**config.mk**
```make
export PLATFORM = asap7
export DESIGN_NAME = uart_tx
export DESIGN_NICKNAME = d
export VERILOG_FILES = /design/src/rtl/uart_pkg.sv /design/src/rtl/uart_baud_tick.sv /design/src/rtl/uart_tx.sv
export SDC_FILE = /design/constraint.sdc
export NUM_CORES = 1
export LEC_CHECK = 0
export BUFFER_PORTS_ARGS = -buffer_cell BUFx2_ASAP7_75t_R
export CAP_MARGIN = 40
export CORE_ASPECT_RATIO = 0.6
export CORE_UTILIZATION = 55
export CORNER = BC
export CTS_CLUSTER_SIZE = 20
export DETAILED_ROUTE_END_ITERATION = 10
export GPL_TIMING_DRIVEN = 0
export HOLD_SLACK_MARGIN = 10.0
export PLACE_DENSITY = 0.76
export SETUP_SLACK_MARGIN = 20.0
export SYNTH_ARGS = -nofsm -noshare
export SYNTH_HDL_FRONTEND = slang
export SYNTH_SLANG_ARGS = --single-unit
```
**constraint.sdc**
```tcl
# times in ps, capacitances in fF
create_clock -name clk -period 390 [get_ports clk]
set_input_delay 78 -clock clk [delete_from_list [all_inputs] [get_ports clk]]
set_output_delay 78 -clock clk [all_outputs]
set_load 2 [all_outputs]
```
**src/rtl/uart_pkg.sv**
```systemverilog
// uart_pkg: shared UART state encoding and baud arithmetic for the TX and RX paths.
package uart_pkg;
   typedef enum logic [1:0] {IDLE, START, DATA, STOP} tx_state_t;
   function automatic int clk_per_bit(input int clk_rate, input int baud_rate);
      return clk_rate / baud_rate;
   endfunction
endpackage

```
**src/rtl/uart_baud_tick.sv**
```systemverilog
// uart_baud_tick: pulses tick every CLK_PER_BIT enabled cycles; held at zero when disabled or restarted.
module uart_baud_tick #(
   parameter int CLK_PER_BIT = 217
) (
   input  logic clk,
   input  logic reset,
   input  logic enable,
   input  logic restart,
   output logic tick
);
   localparam int CW = $clog2(CLK_PER_BIT) + 1;
   localparam logic [CW-1:0] LAST = CW'(CLK_PER_BIT - 1);
   logic [CW-1:0] cnt;
   assign tick = enable && cnt == LAST;
   always_ff @(posedge clk or negedge reset)
      if (!reset) cnt <= '0;
      else cnt <= (!enable || restart || tick) ? '0 : cnt + 1'b1;
endmodule

```
**src/rtl/uart_tx.sv**
```systemverilog
// uart_tx: UART transmitter with a one-entry holding register for gapless back-to-back frames.
module uart_tx
   import uart_pkg::*;
#(
   parameter int BAUD_RATE = 115200,
   parameter int DATA_BITS = 8,
   parameter int STOP_BITS = 1,
   parameter int CLK_RATE  = 25000000
) (
   input  logic                 clk,
   input  logic                 reset,
   input  logic                 tx_valid,
   input  logic [DATA_BITS-1:0] tx_data,
   output logic                 tx_ready,
   output logic                 tx_serial,
   output logic                 tx_busy
);
   localparam int CLK_PER_BIT = clk_per_bit(CLK_RATE, BAUD_RATE);
   localparam int BW = $clog2(DATA_BITS) + 1;
   localparam logic [BW-1:0] LAST_DATA = BW'(DATA_BITS - 1);
   localparam logic [BW-1:0] LAST_STOP = BW'(STOP_BITS - 1);
   tx_state_t state;
   logic [DATA_BITS-1:0] hold, shift;
   logic [BW-1:0] bit_cnt;
   logic hold_full, tick, load;
   // Hand the held byte to the shifter from IDLE or on the final stop cycle.
   assign load = hold_full && (state == IDLE || (state == STOP && tick && bit_cnt == LAST_STOP));
   assign tx_ready = !hold_full;
   assign tx_busy = state != IDLE || hold_full;
   uart_baud_tick #(.CLK_PER_BIT(CLK_PER_BIT)) u_baud (
      .clk(clk),
      .reset(reset),
      .enable(state != IDLE),
      .restart(load),
      .tick(tick)
   );
   always_ff @(posedge clk or negedge reset) begin
      if (!reset) begin
         state <= IDLE;
         tx_serial <= 1'b1;
         hold_full <= 1'b0;
         hold <= '0;
         shift <= '0;
         bit_cnt <= '0;
      end else begin
         tx_serial <= state == START ? 1'b0 : state == DATA ? shift[0] : 1'b1;
         if (tx_valid && !hold_full) begin
            hold_full <= 1'b1;
            hold <= tx_data;
         end else if (load) hold_full <= 1'b0;
         case (state)
            IDLE: if (load) begin
               shift <= hold;
               state <= START;
            end
            START: if (tick) begin
               bit_cnt <= '0;
               state <= DATA;
            end
            DATA: if (tick) begin
               shift <= shift >> 1;
               bit_cnt <= bit_cnt == LAST_DATA ? '0 : bit_cnt + 1'b1;
               if (bit_cnt == LAST_DATA) state <= STOP;
            end
            STOP: if (tick) begin
               bit_cnt <= bit_cnt == LAST_STOP ? '0 : bit_cnt + 1'b1;
               if (bit_cnt == LAST_STOP) state <= load ? START : IDLE;
               if (load) shift <= hold;
            end
         endcase
      end
   end
endmodule
```
==> results.cfg, run 1 <==
[run_status]
run_status = finished, final reports clean

[placement]
dp.cells = 255
place_congestion = 0.550
port-buffer-count = 13
hpwl_um = 345

[yosys]
yosysWarnings = 1
avgSynthCellArea_um2 = 0.158
ys_ff_latch = 33
ys_types = 28
yosysSeqAreaShare_pct = 46.0
netlist_area_um2 = 27.2
synthCells = 172

[sta]
final.min_clock_period_ps = 249
finClkSkew_ps = 3.66
hold_violations = 0
rsz0062_at_grt = no
fin_setup_tns_ps = 0
finalMaxSlewViolations = 0
fmax_ghz = 4.02
setup_violations = 0
worstMarginPinSlew_ps = 102
hold_slack_ps = 46.7
fin_crit_sh_pct = 63.8
relSlewSlack_pct = 68.2

[final_layout]
layout.area.seq_um2 = 12.5
num-fill-cells = 244
final_nets = 235
fin_cells = 263
utilization_pct = 68.2
multiInputGateArea_um2 = 12.8
area_growth_pct = 16.0
drive_gt1_share_pct = 28.4
n_antenna_cell = 0

[cts]
cts-root-buf = BUFx2
worstSkewPairLatency_ps = 38
cts_tree = done
ctsHtreeMaxLevel = 2
ctsResizeCount = 0
cts_setup_buffers = 0
cts-hold-fix-buffers = 0
cts_inserted_buffers = 5
clkSinkCount = 33
clock_path_buffers = 2
clkSlewWorstSetupHoldPaths_ps = 22

[floorplan]
floorplan.initialDensity_pct = 58.8
core_um2 = 46.3
fp-row-count = 19
die_y_um = 7.45
io_pins = 14
die_area_um2 = 82.5
dieWidth_um = 11.1

[critical_path]
reg2reg_slack_ps = 193
worstPathRequired_ps = 312
worstPathArrival_ps = 171
cp-start-kind = register
rr_endpoint = shift[5]
worst-setup-path-type = register to output port
crit_path_end_kind = output port
reg2reg_from = bit_cnt[2]
crit_path_max_fanout = 10
worstRegToRegCells = 5

[detailed_routing]
drcViolationCount = 0
post_drt_via_cell_ratio = 6.78
wire_per_inst_um = 1.73
ant_nets = 0
vias = 1784
wl_um = 456
drt-pass1-iter-count = 2
drtIter0Drc = 29

[grt]
grt_pass1_vias = 1627
m2_usage_pct = 18.3
use_m3_pct = 12.7
grt_util_m4_pct = 2.67
track_usage_pct = 7.14
grt_max_degree = 34
top_usage_layer = M2
overflow = 0
grt_first_pass_wirelength_um = 768

[min_path]
hold_depth = 1
hold_class = register to register
holdPathEnd = bit_cnt[3]
hold_path_startpoint = bit_cnt[3]

[pwr]
switchingPower_uw = 156
sw_frac_of_total_pct = 33.5
power_frac_comb_pct = 33.4
power.total_uw = 465
cellPowerDensity_nw_per_um2 = 14700
power_frac_seq_pct = 45.6
p_int_uw = 309
ir_worst_vdd_mv = 4.32
p_leak_nw = 15.7
clkPwrFrac_pct = 21.0

[flow_run]
maxCapViolCount = 0
==> logic make-up (layout without fill, tap and decap cells) <==
logic type	Yosys count	after routing	synth area share [%]
AND/OR/NAND/NOR	64	64	22.3
AO/OA/AOI/OAI	51	51	23.7
flip-flops	33	33	46.0
buffers and inverters	21	42	6.65
XOR/XNOR	2	2	1.18
other	1	33	0.161
==> Yosys cell counts <==
cell type    instances  share of area, %
BUFx3                2              0.64
OA21x2              12               4.5
OAI21x1             11               4.7
AO22x1               1              0.48
TIEHIx1              1              0.16
AND3x1              17               5.5
OR2x2                3              0.96
NOR2x1               6               1.9
OAI22x1              3               1.6
BUFx8                2               1.3
AND4x2               1              0.43
INVx1               10               1.6
BUFx6f               4               2.1
BUFx4f               1              0.43
DFFASRHQNx1         33                46
AND5x2               1               1.1
AOI21x1              4               1.7
OR3x1                4               1.3
AO21x1              12               3.9
OR4x1                3               1.1
NAND3x1              1              0.59
XOR2x2               1              0.59
AO211x2              8               6.9
AND2x2               5               1.6
XNOR2x2              1              0.59
BUFx2                2              0.54
OR5x1                4               1.7
NAND2x1             19               6.1
==> cell type report <==
class	instances	share of cell area (%)
Inverter	10	1.39
Timing Repair Buffer	13	3.00
Sequential cell	33	39.6
Tie cell	33	4.57
Tap cell	38	3.51
Clock buffer	8	2.86
Multi-Input combinational cell	117	40.7
Buffer	11	4.34
==> critical path, cell delays in order, from the launching register on <==
cell and delay, ps:
DFFASRHQNx1 48, BUFx2 30, AND2x2 28, NAND2x1 10
BUFx2 16
==> how the worst max path moves through the flow <==
| stage | cells after the start | to | start |
|---|---|---|---|
| floorplan | 3 | tx_busy | state[1] |
| global placement | 4 | tx_busy | state[1] |
| detailed placement | 4 | tx_busy | state[1] |
| CTS | 4 | tx_busy | state[1] |
| global route | 4 | tx_busy | state[1] |
| finish | 4 | tx_busy | state[1] |
==> per-layer routing <==
layer,wire [um],vias to the layer above
M7,0,-
M6,0,0
M5,7,0
M4,43,10
M3,208,104
M2,197,998
M1,-,672
==> cells in the final DEF, fill, tap and decap left out, types with 2 or more instances in the layout <==
cell type,instances
OAI22x1,3
AO211x2,8
BUFx6f,4
BUFx3,2
TIEHIx1,33
INVx1,10
NAND2x1,19
AND3x1,17
BUFx2,21
DFFASRHQNx1,33
OR3x1,4
AND2x2,5
NOR2x1,6
OAI21x1,11
AOI21x1,4
BUFx12,2
OR5x1,4
OA21x2,12
BUFx8,2
OR4x1,3
AO21x1,12
OR2x2,3
==> power by group through the flow <==
stage,Sequential (mW),Clock [mW],Combinational (mW)
3_3_place_gp,0.214,0,0.152
2_1_floorplan,0.208,0,0.139
5_1_grt,0.215,0.102,0.162
4_1_cts,0.211,0.0984,0.156
6_report,0.212,0.0977,0.155
3_5_place_dp,0.215,0,0.155
==> registers in the layout, indices dropped and copies added, names as in the netlist <==
register	flops
shift	8
hold	8
tx_serial	1
state	2
hold_full	1
bit_cnt	4
u_baud.cnt	9
==> metrics by stage <==
step                      instance area, um2  setup slack (ps)
final                                   31.6               141
after global routing                    31.6               136
after CTS                               31.6               140
after detailed placement                30.7               183
after global placement                  30.7               185
after floorplan                         28.6               202
(Power assumes the default switching activity.)
==> run 2, diff against run 1 <==
--- a/config.mk
+++ b/config.mk
@@ -5,6 +5,7 @@
 export SDC_FILE = /design/constraint.sdc
 export NUM_CORES = 1
 export LEC_CHECK = 0
+export ABC_AREA = 1
 export BUFFER_PORTS_ARGS = -buffer_cell BUFx2_ASAP7_75t_R
 export CAP_MARGIN = 40
 export CORE_ASPECT_RATIO = 0.6
==> constraint.sdc (replaced) <==
# times in ps, capacitances in fF
create_clock -name clk -period 244 [get_ports clk]
set_input_delay 48.8 -clock clk [delete_from_list [all_inputs] [get_ports clk]]
set_output_delay 48.8 -clock clk [all_outputs]
set_load 2 [all_outputs]
==> run 2 against run 1 <==
Against the previous run:
- via count increased by 7.3%
- largest power group is now combinational logic
- first-iteration DRC count up 150%
- synthesized area up 8.8%
- clock skew fell by 0.40 ps
- clock power rose by 62%
- combinational power rose to 3.8 times the previous value
- largest cell class unchanged
- highest routed layer unchanged
- critical path type unchanged
==> results.cfg, run 2 <==
[final_layout]
layout.area.seq_um2 = 12.5
n_antenna_cell = 0
stdcell_area_um2 = 34.0
largest_reg_flops = 9
multiInputGateArea_um2 = 14.9
final_cell_mix = 33 x DFFASRHQNx1, 33 x TIEHIx1, 32 x NOR2x1, 26 x INVx1, 21 x AO21x1
final_nets = 272
num-fill-cells = 292
largest_register = u_baud.cnt
area_growth_pct = 14.9
top_regs = u_baud.cnt x9, hold x8, shift x8
drive_gt1_share_pct = 19.1

[detailed_routing]
drt-pass1-iter-count = 3
wire_per_inst_um = 1.56
wl_um = 470
post_drt_via_cell_ratio = 6.34
drcViolationCount = 0
vias = 1915
wl_m3_um = 204
wl_m2_um = 210
ant_nets = 0
wl_m4_um = 49
drtIter0Drc = 72

[pwr]
ir_worst_vdd_mv = 9.80
p_leak_nw = 15.9
cellPowerDensity_nw_per_um2 = 31800
power.total_mw = 1.08

[placement]
hpwl_um = 363
place_worst_setup_slack_ps = 53.3
place_area_um2 = 33.1
place_congestion = 0.507
port-buffer-count = 13

[cts]
worstSkewPairLatency_ps = 38
ctsResizeCount = 0
ctsHtreeMaxLevel = 2
cts-root-buf = BUFx2
cts-hold-fix-buffers = 0
clock_path_buffers = 2
cts_tree = done
cts_inserted_buffers = 5
clkSlewWorstSetupHoldPaths_ps = 24
cts_setup_buffers = 0
clkSinkCount = 33

[yosys]
synth-main-ff-cell = DFFASRHQNx1
synth_top_area_share_pct = 42.3
synthCells = 209
ys_types = 24
yosysWarnings = 1
yosysMostFrequentCell = DFFASRHQNx1
ys_ff_latch = 33
postSynth.asyncResetShare_pct = 100
netlist_area_um2 = 29.6
yosysSeqAreaShare_pct = 42.3
yosys.area.top_type = DFFASRHQNx1
synth_common_cells = 33 x DFFASRHQNx1, 32 x NOR2x1, 26 x INVx1
synth_area_leaders = DFFASRHQNx1 42%, NOR2x1 9.5%, NAND3x1 7.6%
avgSynthCellArea_um2 = 0.142

[sta]
setup_slack_ps = 31.5
relSlewSlack_pct = 64.8
fin_setup_tns_ps = 0
final.min_clock_period_ps = 213
setup_violations = 0
finalMaxSlewViolations = 0
fin_crit_sh_pct = 87.1
fmax_ghz = 4.71
worstMarginPinSlew_ps = 113
hold_violations = 0
finClkSkew_ps = 3.25
rsz0062_at_grt = no

[floorplan]
dieWidth_um = 11.5
floorplan.initialDensity_pct = 58.3
io_pins = 14
fp-row-count = 20
die_area_um2 = 88.1
die_y_um = 7.68
core_um2 = 50.7

[grt]
grt_max_degree = 34
grt_pass1_vias = 1729
track_usage_pct = 7.12
grt_first_pass_wirelength_um = 808
overflow = 0

[critical_path]
cp-start-kind = register
worstPathArrival_ps = 164
worst-setup-path-type = register to output port
crit_path_end_kind = output port
crit_path_max_fanout = 6
worstPathRequired_ps = 195

[flow_run]
maxCapViolCount = 0

[min_path]
hold_class = input port to register

[run_status]
run_status = finished, final reports clean
-- run 2: cell types whose count changed after synthesis, moves of 5 or more --
cell     delta
NOR2x1     +26
AOI21x1     +6
OA21x2     -12
OAI21x1     +6
AO211x2     -8
INVx1      +16
NAND2x2    +10
AO21x1      +9
NAND3x1    +13
NAND2x1     -5
AND3x1      -8
-- run 2: cell families after synthesis --
group,count (synthesis),synth area share [%]
buffers and inverters,36,7.29
and+or+nand+nor,90,32.9
other,1,0.148
DFF,33,42.3
AOI/OAI and AO/OA,48,16.8
xor gates and xnor gates,1,0.542
-- run 2: critical path, cell delays in order, from the launching register on --
cell,delay (ps)
DFFASRHQNx1,66
AND2x4,30
NAND2x2,11
BUFx2,18
-- run 2: cell type report --
| type | instances | share of cell area [%] |
|---|---|---|
| Buffer | 5 | 1.84 |
| Clock buffer | 8 | 2.66 |
| Inverter | 31 | 4.50 |
| Multi-Input combinational cell | 139 | 43.8 |
| Sequential cell | 33 | 36.8 |
| Tap cell | 40 | 3.43 |
| Tie cell | 33 | 4.24 |
| Timing Repair Buffer | 13 | 2.79 |
-- run 2: where the power goes --
part / total, mW / internal [mW] / switching (mW)
combinational: 0.583 / 0.221 / 0.362
sequential: 0.343 / 0.276 / 0.0661
clock: 0.158 / 0.0878 / 0.0700
total: 1.08 / 0.585 / 0.498
-- run 2: worst paths after layout --
kind,end,slack (ps),startpoint,cells after the start
min reg2reg,tx_serial,37,shift[0],1
max in group asynchronous,tx_serial,167,reset,1
max,tx_busy,31,state[0],3
min,hold[2],20,tx_data[2],2
max reg2reg,shift[6],46,state[0],7
min in group asynchronous,hold[7],24,reset,1
-- run 2: metrics by stage --
stage	hold WS [ps]	utilization, %	instances
final	20.4	67.0	302
after detailed placement	39.6	65.3	294
after global routing	18.7	67.0	302
after global placement	39.4	65.3	294
after CTS	21.0	67.0	302
after floorplan	23.0	-	241
-- run 2: routing by layer --
layer / GRT usage (%) / vias to the layer above / part of all wire, %
M1: - / 734 / -
M2: 18.8 / 1066 / 45
M3: 11.8 / 103 / 43
M4: 2.83 / 12 / 10
M5: 1.72 / 0 / 1.5
M6: 0 / 0 / 0
M7: 0 / - / 0
==> run 3, diff against run 2 <==
==> constraint.sdc (replaced) <==
# times in ps, capacitances in fF
create_clock -name clk -period 244 [get_ports clk]
set_input_delay 36.6 -clock clk [delete_from_list [all_inputs] [get_ports clk]]
set_output_delay 36.6 -clock clk [all_outputs]
set_load 2 [all_outputs]
==> run 3 against run 2 <==
Against the previous run:
- routed wire length increased by 2.3%
- critical path type unchanged
- first-iteration DRC count decreased by 29%
- count of clock-buffer cells in the layout unchanged
- critical endpoint unchanged
- highest routed layer unchanged
- maximum frequency increased by 6.1%
==> results.cfg, run 3 (synthesized netlist as in run 2, its figures left out) <==
[critical_path]
worstPathArrival_ps = 164
path_cells = AND2x4 > NAND2x2 > BUFx2
slowest_stage = DFFASRHQNx1
max_stage_delay_ps = 66
worstPathRequired_ps = 207
cp_top_family = flip-flops
crit_path_end_kind = output port
crit_path_max_fanout = 6
worst-path-buf-inv = 1
cp-start-kind = register
worst-setup-path-type = register to output port

[final_layout]
largest_register = u_baud.cnt
utilization_pct = 68.2
area_growth_pct = 16.9
top_regs = u_baud.cnt x9, hold x8, shift x8
fin_cells = 310
drive_gt1_share_pct = 21.5
n_antenna_cell = 0
final_nets = 280
num-fill-cells = 285
final_cell_mix = 33 x DFFASRHQNx1, 33 x TIEHIx1, 32 x NOR2x1, 28 x BUFx2, 26 x INVx1
largest_reg_flops = 9

[sta]
fin_crit_sh_pct = 82.1
relSlewSlack_pct = 65.2
rsz0062_at_grt = no
finalMaxSlewViolations = 0
setup_slack_ps = 43.6
hold_violations = 0
fmax_ghz = 4.99
hold_slack_ps = 11.4
setup_violations = 0
final.min_clock_period_ps = 200
fin_setup_tns_ps = 0
worstMarginPinSlew_ps = 111
finClkSkew_ps = 3.33

[detailed_routing]
post_drt_via_cell_ratio = 6.30
drt-pass1-iter-count = 3
ant_nets = 0
vias = 1953
drtIter0Drc = 51
wire_per_inst_um = 1.55
drcViolationCount = 0
wl_um = 481

[pwr]
sw_frac_of_total_pct = 45.9
power_frac_comb_pct = 53.9
switchingPower_uw = 499
power_frac_seq_pct = 31.5
cellPowerDensity_nw_per_um2 = 31400
p_int_uw = 587
ir_worst_vdd_mv = 9.80
clkPwrFrac_pct = 14.5
p_leak_nw = 16.2

[cts]
clkSlewWorstSetupHoldPaths_ps = 24
cts-root-buf = BUFx2
ctsResizeCount = 0
ctsHtreeMaxLevel = 2
clkSinkCount = 33
worstSkewPairLatency_ps = 38
cts_tree = done
clock_path_buffers = 2
cts_inserted_buffers = 5

[flow_run]
maxCapViolCount = 0

[floorplan]
core_um2 = 50.7
io_pins = 14
floorplan.initialDensity_pct = 58.3
fp-row-count = 20
dieWidth_um = 11.5
die_area_um2 = 88.1
die_y_um = 7.68

[placement]
place_congestion = 0.507
place_worst_setup_slack_ps = 53.3
port-buffer-count = 13
dp.cells = 294
hpwl_um = 363

[min_path]
hold_class = input port to asynchronous set/reset pin

[run_status]
run_status = finished, final reports clean

[grt]
grt_pass1_vias = 1765
grt_max_degree = 34
overflow = 0
grt_first_pass_wirelength_um = 828
track_usage_pct = 7.28
-- run 3: cell count changes in the layout (fill, tap and decap cells not counted) --
cell,change
BUFx2,+8
-- run 3: through the flow --
step / total power [mW] / area (um2)
floorplan: 0.864 / 31.0
global placement: 0.925 / 33.1
detailed placement: 0.932 / 33.1
CTS: 1.09 / 34.6
global route: 1.12 / 34.6
finish: 1.09 / 34.6
-- run 3: area by class of cell --
type / instances / area [um2] / share of cell area, %
Multi-Input combinational cell: 139 / 14.9 / 43.0
Sequential cell: 33 / 12.5 / 36.2
Timing Repair Buffer: 21 / 1.53 / 4.42
Inverter: 31 / 1.53 / 4.42
Tie cell: 33 / 1.44 / 4.17
Tap cell: 40 / 1.17 / 3.37
Clock buffer: 8 / 0.904 / 2.61
Buffer: 5 / 0.627 / 1.81
-- run 3: worst paths after layout --
kind                             end        from  cells past startpoint  slack, ps
max in group asynchronous  tx_serial       reset                      1        180
min                          hold[7]       reset                      1         11
min reg2reg                tx_serial    shift[0]                      1         37
min in group clk             hold[2]  tx_data[2]                      3         20
max reg2reg                 shift[6]    state[0]                      7         46
max                          tx_busy    state[0]                      3         44
-- run 3: routing by layer --
layer	routed length (um)	vias up	GRT usage [%]
M1	-	750	-
M2	213	1082	19.0
M3	211	109	12.3
M4	46	12	2.60
M5	10	0	2.02
M6	0	0	0
M7	0	-	0
-- run 3: worst reg2reg max path, stage delays in order (launching register included) --
cell and delay (ps):
DFFASRHQNx1 66, AND2x4 30, AOI21x1 18, OAI21x1 11
BUFx6f 21, INVx5 15, OAI21x1 13, NAND2x2 12
-- run 3: power by group through the flow --
stage	registers, mW	clock network (mW)	logic [mW]
CTS	0.342	0.158	0.588
detailed placement	0.348	0	0.584
finish	0.343	0.158	0.586
global placement	0.347	0	0.578
floorplan	0.341	0	0.523
global route	0.347	0.164	0.611
-- run 3: what timing repair did --
action | 4_1_cts | 5_1_grt
setup buffers | 0 | 0
hold buffers | 8 | 0
hold endpoints to repair | 8 | 0
